**config.mk**
```make
export PLATFORM = ihp-sg13g2
export DESIGN_NAME = ext_int_controller
export DESIGN_NICKNAME = d
export VERILOG_FILES = /design/src/rtl/ext_int_controller.sv
export SDC_FILE = /design/constraint.sdc
export NUM_CORES = 1
export LEC_CHECK = 0
export ABC_AREA = 1
export BUFFER_PORTS_ARGS = -buffer_cell sg13g2_buf_2
export CORE_AREA = 18 18 81 84
export CTS_BUF_LIST = sg13g2_buf_16
export DETAILED_ROUTE_END_ITERATION = 6
export DIE_AREA = 0 0 99 102
export SLEW_MARGIN = 15
export SYNTH_ARGS = -nofsm -noshare
export SYNTH_HDL_FRONTEND = slang
export SYNTH_SLANG_ARGS = --single-unit
```
**constraint.sdc**
```tcl
create_clock -name clk -period 1.4 [get_ports clk]
set_input_delay 0.07 -clock clk [delete_from_list [all_inputs] [get_ports clk]]
set_output_delay 0.07 -clock clk [all_outputs]
set_load 0.05 [all_outputs]
```
**src/rtl/ext_int_controller.sv**
```systemverilog
// -----------------------------------------------------------------------------
// ext_int_controller
//
// Collects one-cycle interrupt_request pulses from the per-pin external
// interrupt handlers. Each source gets a pending flag and a sticky overrun
// flag. The controller applies the mask and the global enable, picks the
// highest-priority eligible source (lowest index wins) and presents it to the
// CPU core over an irq / ack / eoi handshake. Interrupts do not nest: a new
// source is dispatched only after the current ISR signals end of interrupt.
//
// Ports
//   clk            system clock
//   rst_n          asynchronous active-low reset
//   int_req        one-cycle request pulses, one bit per source
//   global_enable  master interrupt enable (CPU status bit)
//   int_mask       1 = source may be dispatched (pending latches regardless)
//   clear_pending  software clear of pending and overrun, one pulse per bit
//   cpu_ack        CPU accepts the presented interrupt
//   cpu_eoi        CPU finished the ISR
//   irq            interrupt request to the CPU (registered)
//   irq_vector     index of the presented / in-service source (registered)
//   pending        pending flags (registered)
//   overrun        sticky lost-request flags (registered)
//   in_service     high while an ISR is active (registered)
// -----------------------------------------------------------------------------
module ext_int_controller #(
   parameter int NUM_SOURCES  = 4,
   parameter int VECTOR_WIDTH = $clog2(NUM_SOURCES)
) (
   input  logic                    clk,
   input  logic                    rst_n,
   input  logic [NUM_SOURCES-1:0]  int_req,
   input  logic                    global_enable,
   input  logic [NUM_SOURCES-1:0]  int_mask,
   input  logic [NUM_SOURCES-1:0]  clear_pending,
   input  logic                    cpu_ack,
   input  logic                    cpu_eoi,
   output logic                    irq,
   output logic [VECTOR_WIDTH-1:0] irq_vector,
   output logic [NUM_SOURCES-1:0]  pending,
   output logic [NUM_SOURCES-1:0]  overrun,
   output logic                    in_service
);

   typedef enum logic [1:0] {
      IDLE    = 2'd0,
      REQUEST = 2'd1,
      SERVICE = 2'd2
   } state_t;

   state_t                  state_q, state_d;
   logic                    irq_q, irq_d;
   logic [VECTOR_WIDTH-1:0] irq_vector_q, irq_vector_d;
   logic [NUM_SOURCES-1:0]  pending_q, pending_d;
   logic [NUM_SOURCES-1:0]  overrun_q, overrun_d;
   logic                    in_service_q, in_service_d;

   logic [NUM_SOURCES-1:0]  vec_onehot;
   logic [NUM_SOURCES-1:0]  clr_vec;
   logic [NUM_SOURCES-1:0]  eligible;
   logic [VECTOR_WIDTH-1:0] prio_idx;
   logic                    ack_fire;
   logic                    withdraw;

   // ---------------------------------------------------------------------------
   // Pending / overrun bookkeeping
   // ---------------------------------------------------------------------------
   always_comb begin
      vec_onehot = NUM_SOURCES'(1) << irq_vector_q;
      ack_fire   = (state_q == REQUEST) && cpu_ack;

      // An accepted interrupt clears its own pending bit just like a software
      // clear does; both lose against a fresh request in the same cycle.
      clr_vec    = clear_pending | (ack_fire ? vec_onehot : '0);
      pending_d  = int_req | (pending_q & ~clr_vec);

      // A request is lost only when it lands on a pending bit that is not
      // being cleared this cycle. Only software may clear the sticky flag.
      overrun_d  = (overrun_q & ~clear_pending) | (int_req & pending_q & ~clr_vec);
   end

   // Fixed priority: scanning downward leaves the lowest eligible index.
   always_comb begin
      eligible = pending_q & int_mask;
      prio_idx = '0;
      for (int i = NUM_SOURCES - 1; i >= 0; i--) begin
         if (eligible[i]) begin
            prio_idx = VECTOR_WIDTH'(i);
         end
      end
   end

   // ---------------------------------------------------------------------------
   // FSM: next-state logic
   // ---------------------------------------------------------------------------
   always_comb begin
      // The presented request is withdrawn when interrupts are globally
      // disabled, its source is masked, or its pending bit is going away this
      // cycle (software clear without a simultaneous re-request).
      withdraw = ~global_enable
               | ~(|(vec_onehot & int_mask))
               | ~(|(vec_onehot & pending_d));

      state_d = state_q;
      unique case (state_q)
         IDLE: begin
            if (global_enable && (|eligible)) begin
               state_d = REQUEST;
            end
         end
         REQUEST: begin
            // Acceptance beats withdrawal when both happen together.
            if (cpu_ack) begin
               state_d = SERVICE;
            end else if (withdraw) begin
               state_d = IDLE;
            end
         end
         SERVICE: begin
            // global_enable is deliberately ignored here: service runs to eoi.
            if (cpu_eoi) begin
               state_d = IDLE;
            end
         end
         default: state_d = IDLE;
      endcase
   end

   // ---------------------------------------------------------------------------
   // FSM: output logic (all outputs are registered from these values)
   // ---------------------------------------------------------------------------
   always_comb begin
      irq_d        = (state_d == REQUEST);
      in_service_d = (state_d == SERVICE);

      // The vector is captured only on dispatch, so a higher-priority arrival
      // during REQUEST cannot change what the CPU is about to acknowledge,
      // and it keeps naming the serviced source through SERVICE.
      irq_vector_d = irq_vector_q;
      if ((state_q == IDLE) && (state_d == REQUEST)) begin
         irq_vector_d = prio_idx;
      end
   end

   // ---------------------------------------------------------------------------
   // State and output registers
   // ---------------------------------------------------------------------------
   always_ff @(posedge clk or negedge rst_n) begin
      if (!rst_n) begin
         state_q      <= IDLE;
         irq_q        <= 1'b0;
         irq_vector_q <= '0;
         pending_q    <= '0;
         overrun_q    <= '0;
         in_service_q <= 1'b0;
      end else begin
         state_q      <= state_d;
         irq_q        <= irq_d;
         irq_vector_q <= irq_vector_d;
         pending_q    <= pending_d;
         overrun_q    <= overrun_d;
         in_service_q <= in_service_d;
      end
   end

   assign irq        = irq_q;
   assign irq_vector = irq_vector_q;
   assign pending    = pending_q;
   assign overrun    = overrun_q;
   assign in_service = in_service_q;

endmodule

```
==> impl_metrics.csv, run 1 <==
group,metric,value,unit
status,status,"complete, no violations",
synth,yosys.area_share.simple,31.1,%
sta,fin_crit_sh,74.6,%
placed_design,io_buffers,28,
synth,synth_cell_type_count,17,
worst_setup_path,path_buf_inv,2,
floorplan,n_tap_cell,0,
global_route,track_usage,3.93,%
sta,period_needed,1.04,ns
worst_setup_path,worstSetupPathDepth,11,
floorplan,std_cell_rows,17,
sta,holdWs,0.0912,ns
global_route,grt_pass1_vias,671,
clock_tree,ctsHoldBuffers,0,
pwr,leakage,158,nW
synth,syn-num-nets,103,
drt,ant_nets,0,
floorplan,ios,29,
synth,synth_comb_area_leader,"simple AND/OR/NAND/NOR gates",
worst_setup_path,cp_max_fo,5,
synth,synthTopCellsByArea,"dfrbpq_1, nor2_1, nand2_1, inv_1, o21ai_1",
worst_setup_path,reg2regPathDepth,11,
clock_tree,clk_latency,0.12,ns
cells_and_area,final_common_cell,"buf_2",
sta,max_freq,957,MHz
synth,ys_ff_latch,12,
cells_and_area,area_delta_synth_final,33.3,%
floorplan,die_width,99,um
cells_and_area,final-seq-area,588,um^2
drt,vias_per_cell,5.28,
worst_setup_path,setup.worst_path.start_class,"flop",
cells_and_area,nets,137,
clock_tree,postCtsSetupBuffers,0,
synth,syn-instance-count,86,
sta,setup_viol,0,
clock_tree,clock_sinks,12,
cells_and_area,drive_above_1_share,34.7,%
run,drv_cap,0,
worst_setup_path,reg2reg_slack,0.36,ns
synth,synth_top_area_cell,"dfrbpq_1",
global_route,grt_max_degree,9,
cells_and_area,multiInputGateArea,513,um^2
synth,yosysSeqAreaShare,49.3,%
pwr,peakVddDrop,0.00233,V
global_route,grt_pass1_wl,4220,um
sta,tightest_slew,0.238,ns
floorplan,start_util,29.7,%
drt,top_layer,"Metal4",
synth,synth_xor_area_share,0,%
synth,yosys.area.top_type_share,49.3,%
drt,drc,0,
synth,synth_compound_area_share,10.5,%
synth,syn-cell-area,1190,um^2
clock_tree,cts_tree,"done",
worst_setup_path,required,1.40,ns
drt,wl_metal2,1450,um
clock_tree,htree_levels,1,
floorplan,die_area,10100,um^2
worst_setup_path,cpMaxStageDelayCell,"dfrbpq_1",
global_route,grt-ovfl-total,0,
placed_design,place.detailed.hpwl,2160,um
sta,fin_setup_tns,0,ns
worst_setup_path,r2r-end,"state_q[0]",
clock_tree,numCtsBuffers,3,
sta,slew_headroom,90.5,%
worst_setup_path,endpoint,"state_q[0]",
worst_setup_path,arrival,1.04,ns
cells_and_area,final_cell_mix,"buf_2, inv_1, nor2_1",
worst_setup_path,path_cells,"inv_2, nor2_1, inv_1, nor2_1, nor2_1, nor2_2, nor2_1, nor2_2, nand2_2, nand2_2, nand2_2",
synth,synth_warnings,1,
drt,drt_wl_total,2680,um
worst_setup_path,critPathLaunch,"irq_vector[0]",
clock_tree,cts-root-buf,"buf_16",
sta,slew_violations,0,
worst_setup_path,endpoint_kind,"flop",
worst_setup_path,cp_common_cell,"nor2_1",
hold_path,min_path_type,"in -> reg",
worst_setup_path,cp_slowest_stage_delay,0.22,ns
sta,skew,0.000308,ns
sta,rsz0062_at_grt,"false",
drt,drt-initial-drc-count,43,
worst_setup_path,path_delay_family,"simple AND/OR/NAND/NOR gates",
sta,drv_fanout,0,
drt,metal4_length,28,um
synth,syn_area_per_cell,13.9,um^2
cells_and_area,num-fill-cells,273,
worst_setup_path,r2r-start,"irq_vector[0]",
drt,via_count,623,
worst_setup_path,crit_type,"reg -> reg",
cells_and_area,antenna_cells,0,
placed_design,gp_congestion,0.512,
drt,wl_metal3,1200,um
synth,synthMuxAreaShare,1.52,%
global_route,antenna_found_initial,0,
clock_tree,cts_resized,0,
clock_tree,cts.reportedPaths.clkPinSlew,0.02,ns
pwr,power_density,825,nW/um^2
floorplan,core,4010,um^2
floorplan,chipHeight,102,um
clock_tree,clockBufferDepth,2,
drt,routedWlPerCell,22.7,um
drt,firstDrtPassIters,4,
sta,hold_viol_final,0,
kinds of logic (layout without fill, tap and decap cells):
| kind of cell | count (synthesis) | count (layout) |
|---|---|---|
| simple gates | 44 | 44 |
| buf+inv | 16 | 48 |
| compound gates | 13 | 13 |
| flops | 12 | 12 |
| mux | 1 | 1 |
Yosys cell counts:
| library cell | n |
|---|---|
| a22oi_1 | 1 |
| dfrbpq_1 | 12 |
| o21ai_1 | 8 |
| nand2_1 | 12 |
| a21oi_1 | 3 |
| nor2b_1 | 1 |
| inv_1 | 14 |
| nor2_2 | 5 |
| nor4_1 | 1 |
| nand2_2 | 3 |
| nand3_1 | 3 |
| nor3_1 | 1 |
| nor2_1 | 13 |
| inv_2 | 2 |
| nand2b_1 | 5 |
| mux2_1 | 1 |
| a221oi_1 | 1 |
report_power, final:
| part | internal, mW | switching [mW] |
|---|---|---|
| clock network | 0.312 | 0.0985 |
| logic | 0.107 | 0.222 |
| registers | 0.532 | 0.0404 |
worst min-delay path by stage:
stage / endpoint / cells past startpoint / startpoint
after detailed placement: overrun[1] / 2 / clear_pending[1]
after global routing: state_q[1] / 2 / cpu_eoi
after floorplan: overrun[1] / 1 / clear_pending[1]
final: state_q[1] / 2 / cpu_eoi
after global placement: overrun[1] / 2 / clear_pending[1]
after CTS: state_q[1] / 2 / cpu_eoi
routing by layer:
metal	vias to the layer above	global-route usage, %
Metal5	-	0
Metal4	0	0
Metal3	8	6.43
Metal2	274	9.59
Metal1	341	-
through the flow:
| stage | cell area (um^2) | util, % | setup WS (ns) | instances | power, mW |
|---|---|---|---|---|---|
| after floorplan | 1190 | - | 0.367 | 86 | 0.799 |
| after global placement | 1450 | 36.2 | 0.400 | 115 | 0.901 |
| after detailed placement | 1450 | 36.2 | 0.383 | 115 | 0.903 |
| after CTS | 1590 | 39.6 | 0.358 | 118 | 1.32 |
| after global routing | 1590 | 39.6 | 0.244 | 118 | 1.37 |
| final | 1590 | 39.6 | 0.355 | 118 | 1.31 |
sequential cells by signal, summed over array words and instances, names as in the netlist:
| signal | count |
|---|---|
| pending | 4 |
| state_q | 2 |
| overrun | 4 |
| irq_vector | 2 |
area by class of cell:
| type | count | area share [%] |
|---|---|---|
| Inverter | 16 | 5.71 |
| Multi-Input combinational cell | 58 | 32.3 |
| Sequential cell | 12 | 37.0 |
| Timing Repair Buffer | 29 | 16.4 |
| Clock buffer | 3 | 8.56 |
No activity file was read; power rests on OpenSTA's default activity.
==> run 2, diff against run 1 <==
==> constraint.sdc (replaced) <==
create_clock -name clk -period 0.85 [get_ports clk]
set_input_delay 0.0425 -clock clk [delete_from_list [all_inputs] [get_ports clk]]
set_output_delay 0.0425 -clock clk [all_outputs]
set_load 0.05 [all_outputs]
==> run 2 against run 1 <==
Effect of this change: the run now ends with negative setup slack unresolved; utilization rose by 5.5 points; total power rose by 77%; via count up 9.5%; combinational power increased by 110%; count of clock-buffer cells in the layout is the same; clock power up 70%; global-route usage up 0.18 points; critical path depth did not move; hold slack lost 0.024 ns; largest power group unchanged.
==> impl_metrics.csv, run 2 (same netlist as run 1, synthesis figures left out) <==
group,metric,value,unit
status,status,"complete, but fails checks",
pwr,switching_power,0.657,mW
worst_setup_path,reg2reg_slack,-0.03,ns
sta,drv_fanout,0,
sta,slew_violations,0,
floorplan,die_width,99,um
cells_and_area,nets,157,
pwr,power_density,1280,nW/um^2
clock_tree,htree_levels,1,
cells_and_area,final_cell_mix,"buf_2, buf_1, inv_1",
global_route,track_usage,4.11,%
worst_setup_path,crit_type,"reg -> reg",
drt,drc,0,
drt,routedWlPerCell,20.7,um
clock_tree,cts.reportedPaths.clkPinSlew,0.02,ns
sta,period_needed,0.885,ns
worst_setup_path,cp_max_fo,4,
placed_design,gp_congestion,0.455,
clock_tree,clockBufferDepth,2,
pwr,switching_share,28.3,%
pwr,clkPwrFrac,30.0,%
clock_tree,clock_sinks,12,
pwr,leakage,147,nW
drt,ant_nets,0,
floorplan,ios,29,
pwr,p_int,1.66,mW
global_route,grt_pass1_vias,696,
sta,max_freq,1130,MHz
global_route,grt-ovfl-total,0,
floorplan,core,4010,um^2
status,violations,"negative setup slack",
floorplan,die_area,10100,um^2
clock_tree,cts_tree,"done",
cells_and_area,final_common_cell,"buf_2",
cells_and_area,drive_above_1_share,45.3,%
clock_tree,ctsHoldBuffers,0,
pwr,power_frac_comb,29.1,%
cells_and_area,area_delta_synth_final,51.9,%
placed_design,pre_cts_ws,-0.0617,ns
sta,tightest_slew,0.142,ns
pwr,peakVddDrop,0.00406,V
clock_tree,clk_latency,0.12,ns
worst_setup_path,required,0.86,ns
run,drv_cap,0,
clock_tree,cts-root-buf,"buf_16",
floorplan,std_cell_rows,17,
pwr,finalPower,2.32,mW
worst_setup_path,endpoint_kind,"flop",
sta,rsz0062_at_grt,"true",
placed_design,io_buffers,28,
hold_path,min_path_type,"in -> reg",
global_route,grt_max_degree,9,
sta,setup_viol,1,
drt,via_count,682,
worst_setup_path,arrival,0.89,ns
sta,skew,0.000685,ns
drt,drt-initial-drc-count,40,
global_route,antenna_found_initial,0,
floorplan,n_tap_cell,0,
drt,firstDrtPassIters,4,
floorplan,chipHeight,102,um
cells_and_area,final_util,45.2,%
pwr,p_seq_share,41.0,%
sta,hold_viol_final,0,
placed_design,place.detailed.hpwl,2410,um
drt,vias_per_cell,4.91,
worst_setup_path,setup.worst_path.start_class,"flop",
clock_tree,numCtsBuffers,3,
cells_and_area,antenna_cells,0,
floorplan,start_util,29.7,%
sta,worst_slack,-0.0348,ns
sta,fin_crit_sh,104,%
drt,drt_wl_total,2880,um
sta,fin_setup_tns,-0.0348,ns
global_route,grt_pass1_wl,4380,um
sta,slew_headroom,94.3,%
==> run 2: power groups by stage <==
stage / registers [mW] / logic [mW] / clock network (mW)
floorplan: 1.11 / 0.229 / 0
global placement: 0.955 / 0.621 / 0
detailed placement: 0.957 / 0.632 / 0
CTS: 0.952 / 0.637 / 0.700
global route: 0.961 / 0.740 / 0.729
finish: 0.951 / 0.675 / 0.696
==> run 2: critical path, cell delays in order (launching register included) <==
cell,delay (ns)
dfrbpq_2,0.18
inv_2,0.02
nand3_1,0.06
buf_4,0.10
nor2_2,0.06
nor2_2,0.05
nor2_2,0.06
nor2_1,0.05
nor2_2,0.07
nand2_2,0.05
nand2_2,0.03
nand2_2,0.03
==> run 2: timing repair <==
action | 4_1_cts | 5_1_grt
resized for setup | 0 | 10
setup buffers | 1 | 2
pin swaps | 0 | 1
cloned | 0 | 0
setup endpoints to repair | 1 | 8
==> run 2: per-layer routing <==
| layer | GRT usage [%] | up-vias | wire length [um] | share of wire, % |
|---|---|---|---|---|
| Metal1 | - | 384 | - | - |
| Metal2 | 11.5 | 286 | 1710 | 59 |
| Metal3 | 5.57 | 12 | 1100 | 38 |
| Metal4 | 0 | 0 | 71 | 2.5 |
| Metal5 | 0 | - | 0 | 0 |
==> run 2: path summary, 6_finish.rpt <==
path	from	to	depth (start not counted)
min in group asynchronous	rst_n	pending[2]	1
worst max-delay path	state_q[1]	state_q[0]	11
worst min-delay path	clear_pending[1]	overrun[1]	2
worst min register to register	overrun[1]	overrun[1]	2
worst max register to register	state_q[1]	state_q[0]	11
max in group asynchronous	rst_n	irq_vector[1]	2
==> run 2: layout make-up <==
class	instances	area [um^2]
timing repair buffer	49	417
clock inverter	1	5.44
inverter	16	90.7
clock buffer	3	136
fill	262	2200
sequential	12	602
multi-input combinational	58	559
==> run 2: stage by stage <==
step / std cells / hold slack, ns / instance area, um^2
6_report: 139 / 0.0667 / 1810
5_1_grt: 139 / 0.0724 / 1810
3_3_place_gp: 132 / 0.191 / 1600
3_5_place_dp: 132 / 0.194 / 1600
4_1_cts: 137 / 0.0633 / 1750
2_1_floorplan: 86 / 0.124 / 1210
==> run 3, diff against run 2 <==
--- a/config.mk
+++ b/config.mk
@@ -11,6 +11,7 @@
 export CTS_BUF_LIST = sg13g2_buf_16
 export DETAILED_ROUTE_END_ITERATION = 6
 export DIE_AREA = 0 0 99 102
+export SETUP_SLACK_MARGIN = 0.3
 export SLEW_MARGIN = 15
 export SYNTH_ARGS = -nofsm -noshare
 export SYNTH_HDL_FRONTEND = slang
==> run 3 against run 2 <==
Effect of this change: the flow still finishes with violations (negative setup slack); count of clock-buffer cells in the layout unchanged; total power up 7.4%; sequential cell count unchanged; non-clock buffer count up 1; via count down 1.2%; final area up 6.6%; utilization up 3.0 points; sequential share of layout area down 2.1 points; critical path type unchanged; critical endpoint unchanged; largest cell class unchanged; highest routed layer unchanged.
==> impl_metrics.csv, run 3 (same netlist as run 1, synthesis figures left out) <==
group,metric,value,unit
drt,drc,0,
cells_and_area,final_cell_mix,"buf_2, buf_1, inv_1",
sta,fin_crit_sh,107,%
worst_setup_path,cp_max_fo,4,
hold_path,holdPathStages,2,
worst_setup_path,setup.worst_path.start_class,"flop",
drt,drt_wl_total,2890,um
sta,skew,0.00156,ns
global_route,grt_max_degree,9,
clock_tree,cts-root-buf,"buf_16",
placed_design,io_buffers,28,
worst_setup_path,cpMaxStageDelayCell,"dfrbpq_2",
cells_and_area,drive_above_1_share,50.7,%
floorplan,die_area,10100,um^2
cells_and_area,stdcell_area,1930,um^2
global_route,grt-ovfl-total,0,
clock_tree,clock_sinks,12,
clock_tree,ctsHoldBuffers,0,
worst_setup_path,required,0.86,ns
cells_and_area,area_delta_synth_final,61.9,%
run,drv_cap,0,
worst_setup_path,crit_type,"reg -> reg",
drt,vias_per_cell,4.81,
drt,via_count,674,
cells_and_area,final_cells,140,
pwr,leakage,142,nW
clock_tree,htree_levels,1,
clock_tree,clockBufferDepth,2,
cells_and_area,nets,158,
sta,hold_viol_final,0,
clock_tree,numCtsBuffers,3,
drt,ant_nets,0,
global_route,antenna_found_initial,0,
drt,routedWlPerCell,20.7,um
pwr,power_density,1290,nW/um^2
drt,firstDrtPassIters,3,
placed_design,place.detailed.hpwl,2330,um
sta,slew_headroom,93.6,%
sta,tightest_slew,0.160,ns
hold_path,min_path_type,"in -> reg",
cells_and_area,final_util,48.1,%
cells_and_area,num-fill-cells,259,
sta,slew_violations,0,
pwr,finalPower,2.49,mW
worst_setup_path,reg2regPathDepth,11,
clock_tree,clk_latency,0.12,ns
placed_design,dpl_cell_area,1610,um^2
placed_design,dp_cells,132,
global_route,grt_pass1_wl,4620,um
floorplan,start_util,29.7,%
worst_setup_path,cp_common_cell,"nor2_2",
floorplan,die_width,99,um
pwr,peakVddDrop,0.00490,V
worst_setup_path,arrival,0.91,ns
worst_setup_path,endpoint_kind,"flop",
drt,drt-initial-drc-count,47,
floorplan,ios,29,
cells_and_area,antenna_cells,0,
worst_setup_path,path_cells,"inv_2, nand3_1, buf_4, nor2_2, nor2_2, nor2_2, nor2_2, nor2_2, nand2_2, nand2_2, nand2_2",
sta,rsz0062_at_grt,"true",
worst_setup_path,cp_slowest_stage_delay,0.18,ns
sta,max_freq,1100,MHz
clock_tree,cts_tree,"done",
floorplan,core,4010,um^2
floorplan,std_cell_rows,17,
cells_and_area,final_common_cell,"buf_2",
sta,worst_slack,-0.0561,ns
clock_tree,cts.reportedPaths.clkPinSlew,0.02,ns
sta,period_needed,0.906,ns
sta,setup_viol,1,
floorplan,chipHeight,102,um
global_route,track_usage,4.31,%
floorplan,n_tap_cell,0,
status,violations,"negative setup slack",
status,status,"complete, but fails checks",
sta,drv_fanout,0,
global_route,grt_pass1_vias,752,
placed_design,gp_congestion,0.470,
==> run 3: cell types whose count changed in the layout (fill, tap and decap cells not counted) <==
cell | previous run | this run
inv_1 | 15 | 14
buf_16 | 3 | 4
buf_1 | 18 | 15
nand2_1 | 11 | 7
a21oi_1 | 2 | 3
inv_2 | 2 | 3
buf_2 | 30 | 29
nand2_2 | 4 | 8
a21oi_2 | 1 | 0
buf_8 | 0 | 4
==> run 3: what timing repair did <==
| action | 4_1_cts | 5_1_grt |
|---|---|---|
| setup buffers | 2 | 2 |
| resized for setup | 15 | 10 |
| setup endpoints to repair | 16 | 16 |
| pin swaps | 2 | 1 |
==> run 3: worst paths after layout <==
kind | startpoint | end | slack [ns]
worst min-delay path | clear_pending[1] | overrun[1] | 0.06
worst max-delay path | state_q[1] | state_q[0] | -0.06
min in group asynchronous | rst_n | pending[3] | 0.18
worst max register to register | state_q[1] | state_q[0] | -0.06
worst min register to register | overrun[1] | overrun[1] | 0.29
max in group asynchronous | rst_n | overrun[2] | 0.51
==> run 3: worst max-delay path, delay by kind of cell (launching register included) <==
kind | cells | cell delay, ns
and+or+nand+nor | 9 | 0.49
DFF | 1 | 0.18
buffers and inverters | 2 | 0.14
==> run 3: metrics by stage <==
step | setup TNS, ns | worst slack [ns] | hold slack, ns
floorplan | -0.0711 | -0.0711 | 0.124
global placement | -0.0531 | -0.0531 | 0.191
detailed placement | -0.0584 | -0.0584 | 0.193
CTS | -0.0586 | -0.0586 | 0.0606
global route | -0.130 | -0.107 | 0.0673
finish | -0.0561 | -0.0561 | 0.0644
==> run 3: layer usage <==
metal	global-route usage (%)	share of wire (%)	wire length (um)
Metal2	11.5	56	1630
Metal3	6.24	42	1220
Metal4	0	1.3	39
Metal5	0	0	0
==> run 3: area by class of cell <==
class | instances | area, um^2 | share of cell area (%)
Timing Repair Buffer | 50 | 526 | 27.3
Multi-Input combinational cell | 58 | 568 | 29.4
Clock inverter | 1 | 5.44 | 0.282
Clock buffer | 3 | 136 | 7.05
Inverter | 16 | 92.5 | 4.79
Sequential cell | 12 | 602 | 31.2
==> run 3: where the power goes <==
group / switching, mW / internal, mW / total, mW
logic: 0.441 / 0.402 / 0.843
registers: 0.0596 / 0.894 / 0.954
clock network: 0.179 / 0.517 / 0.696
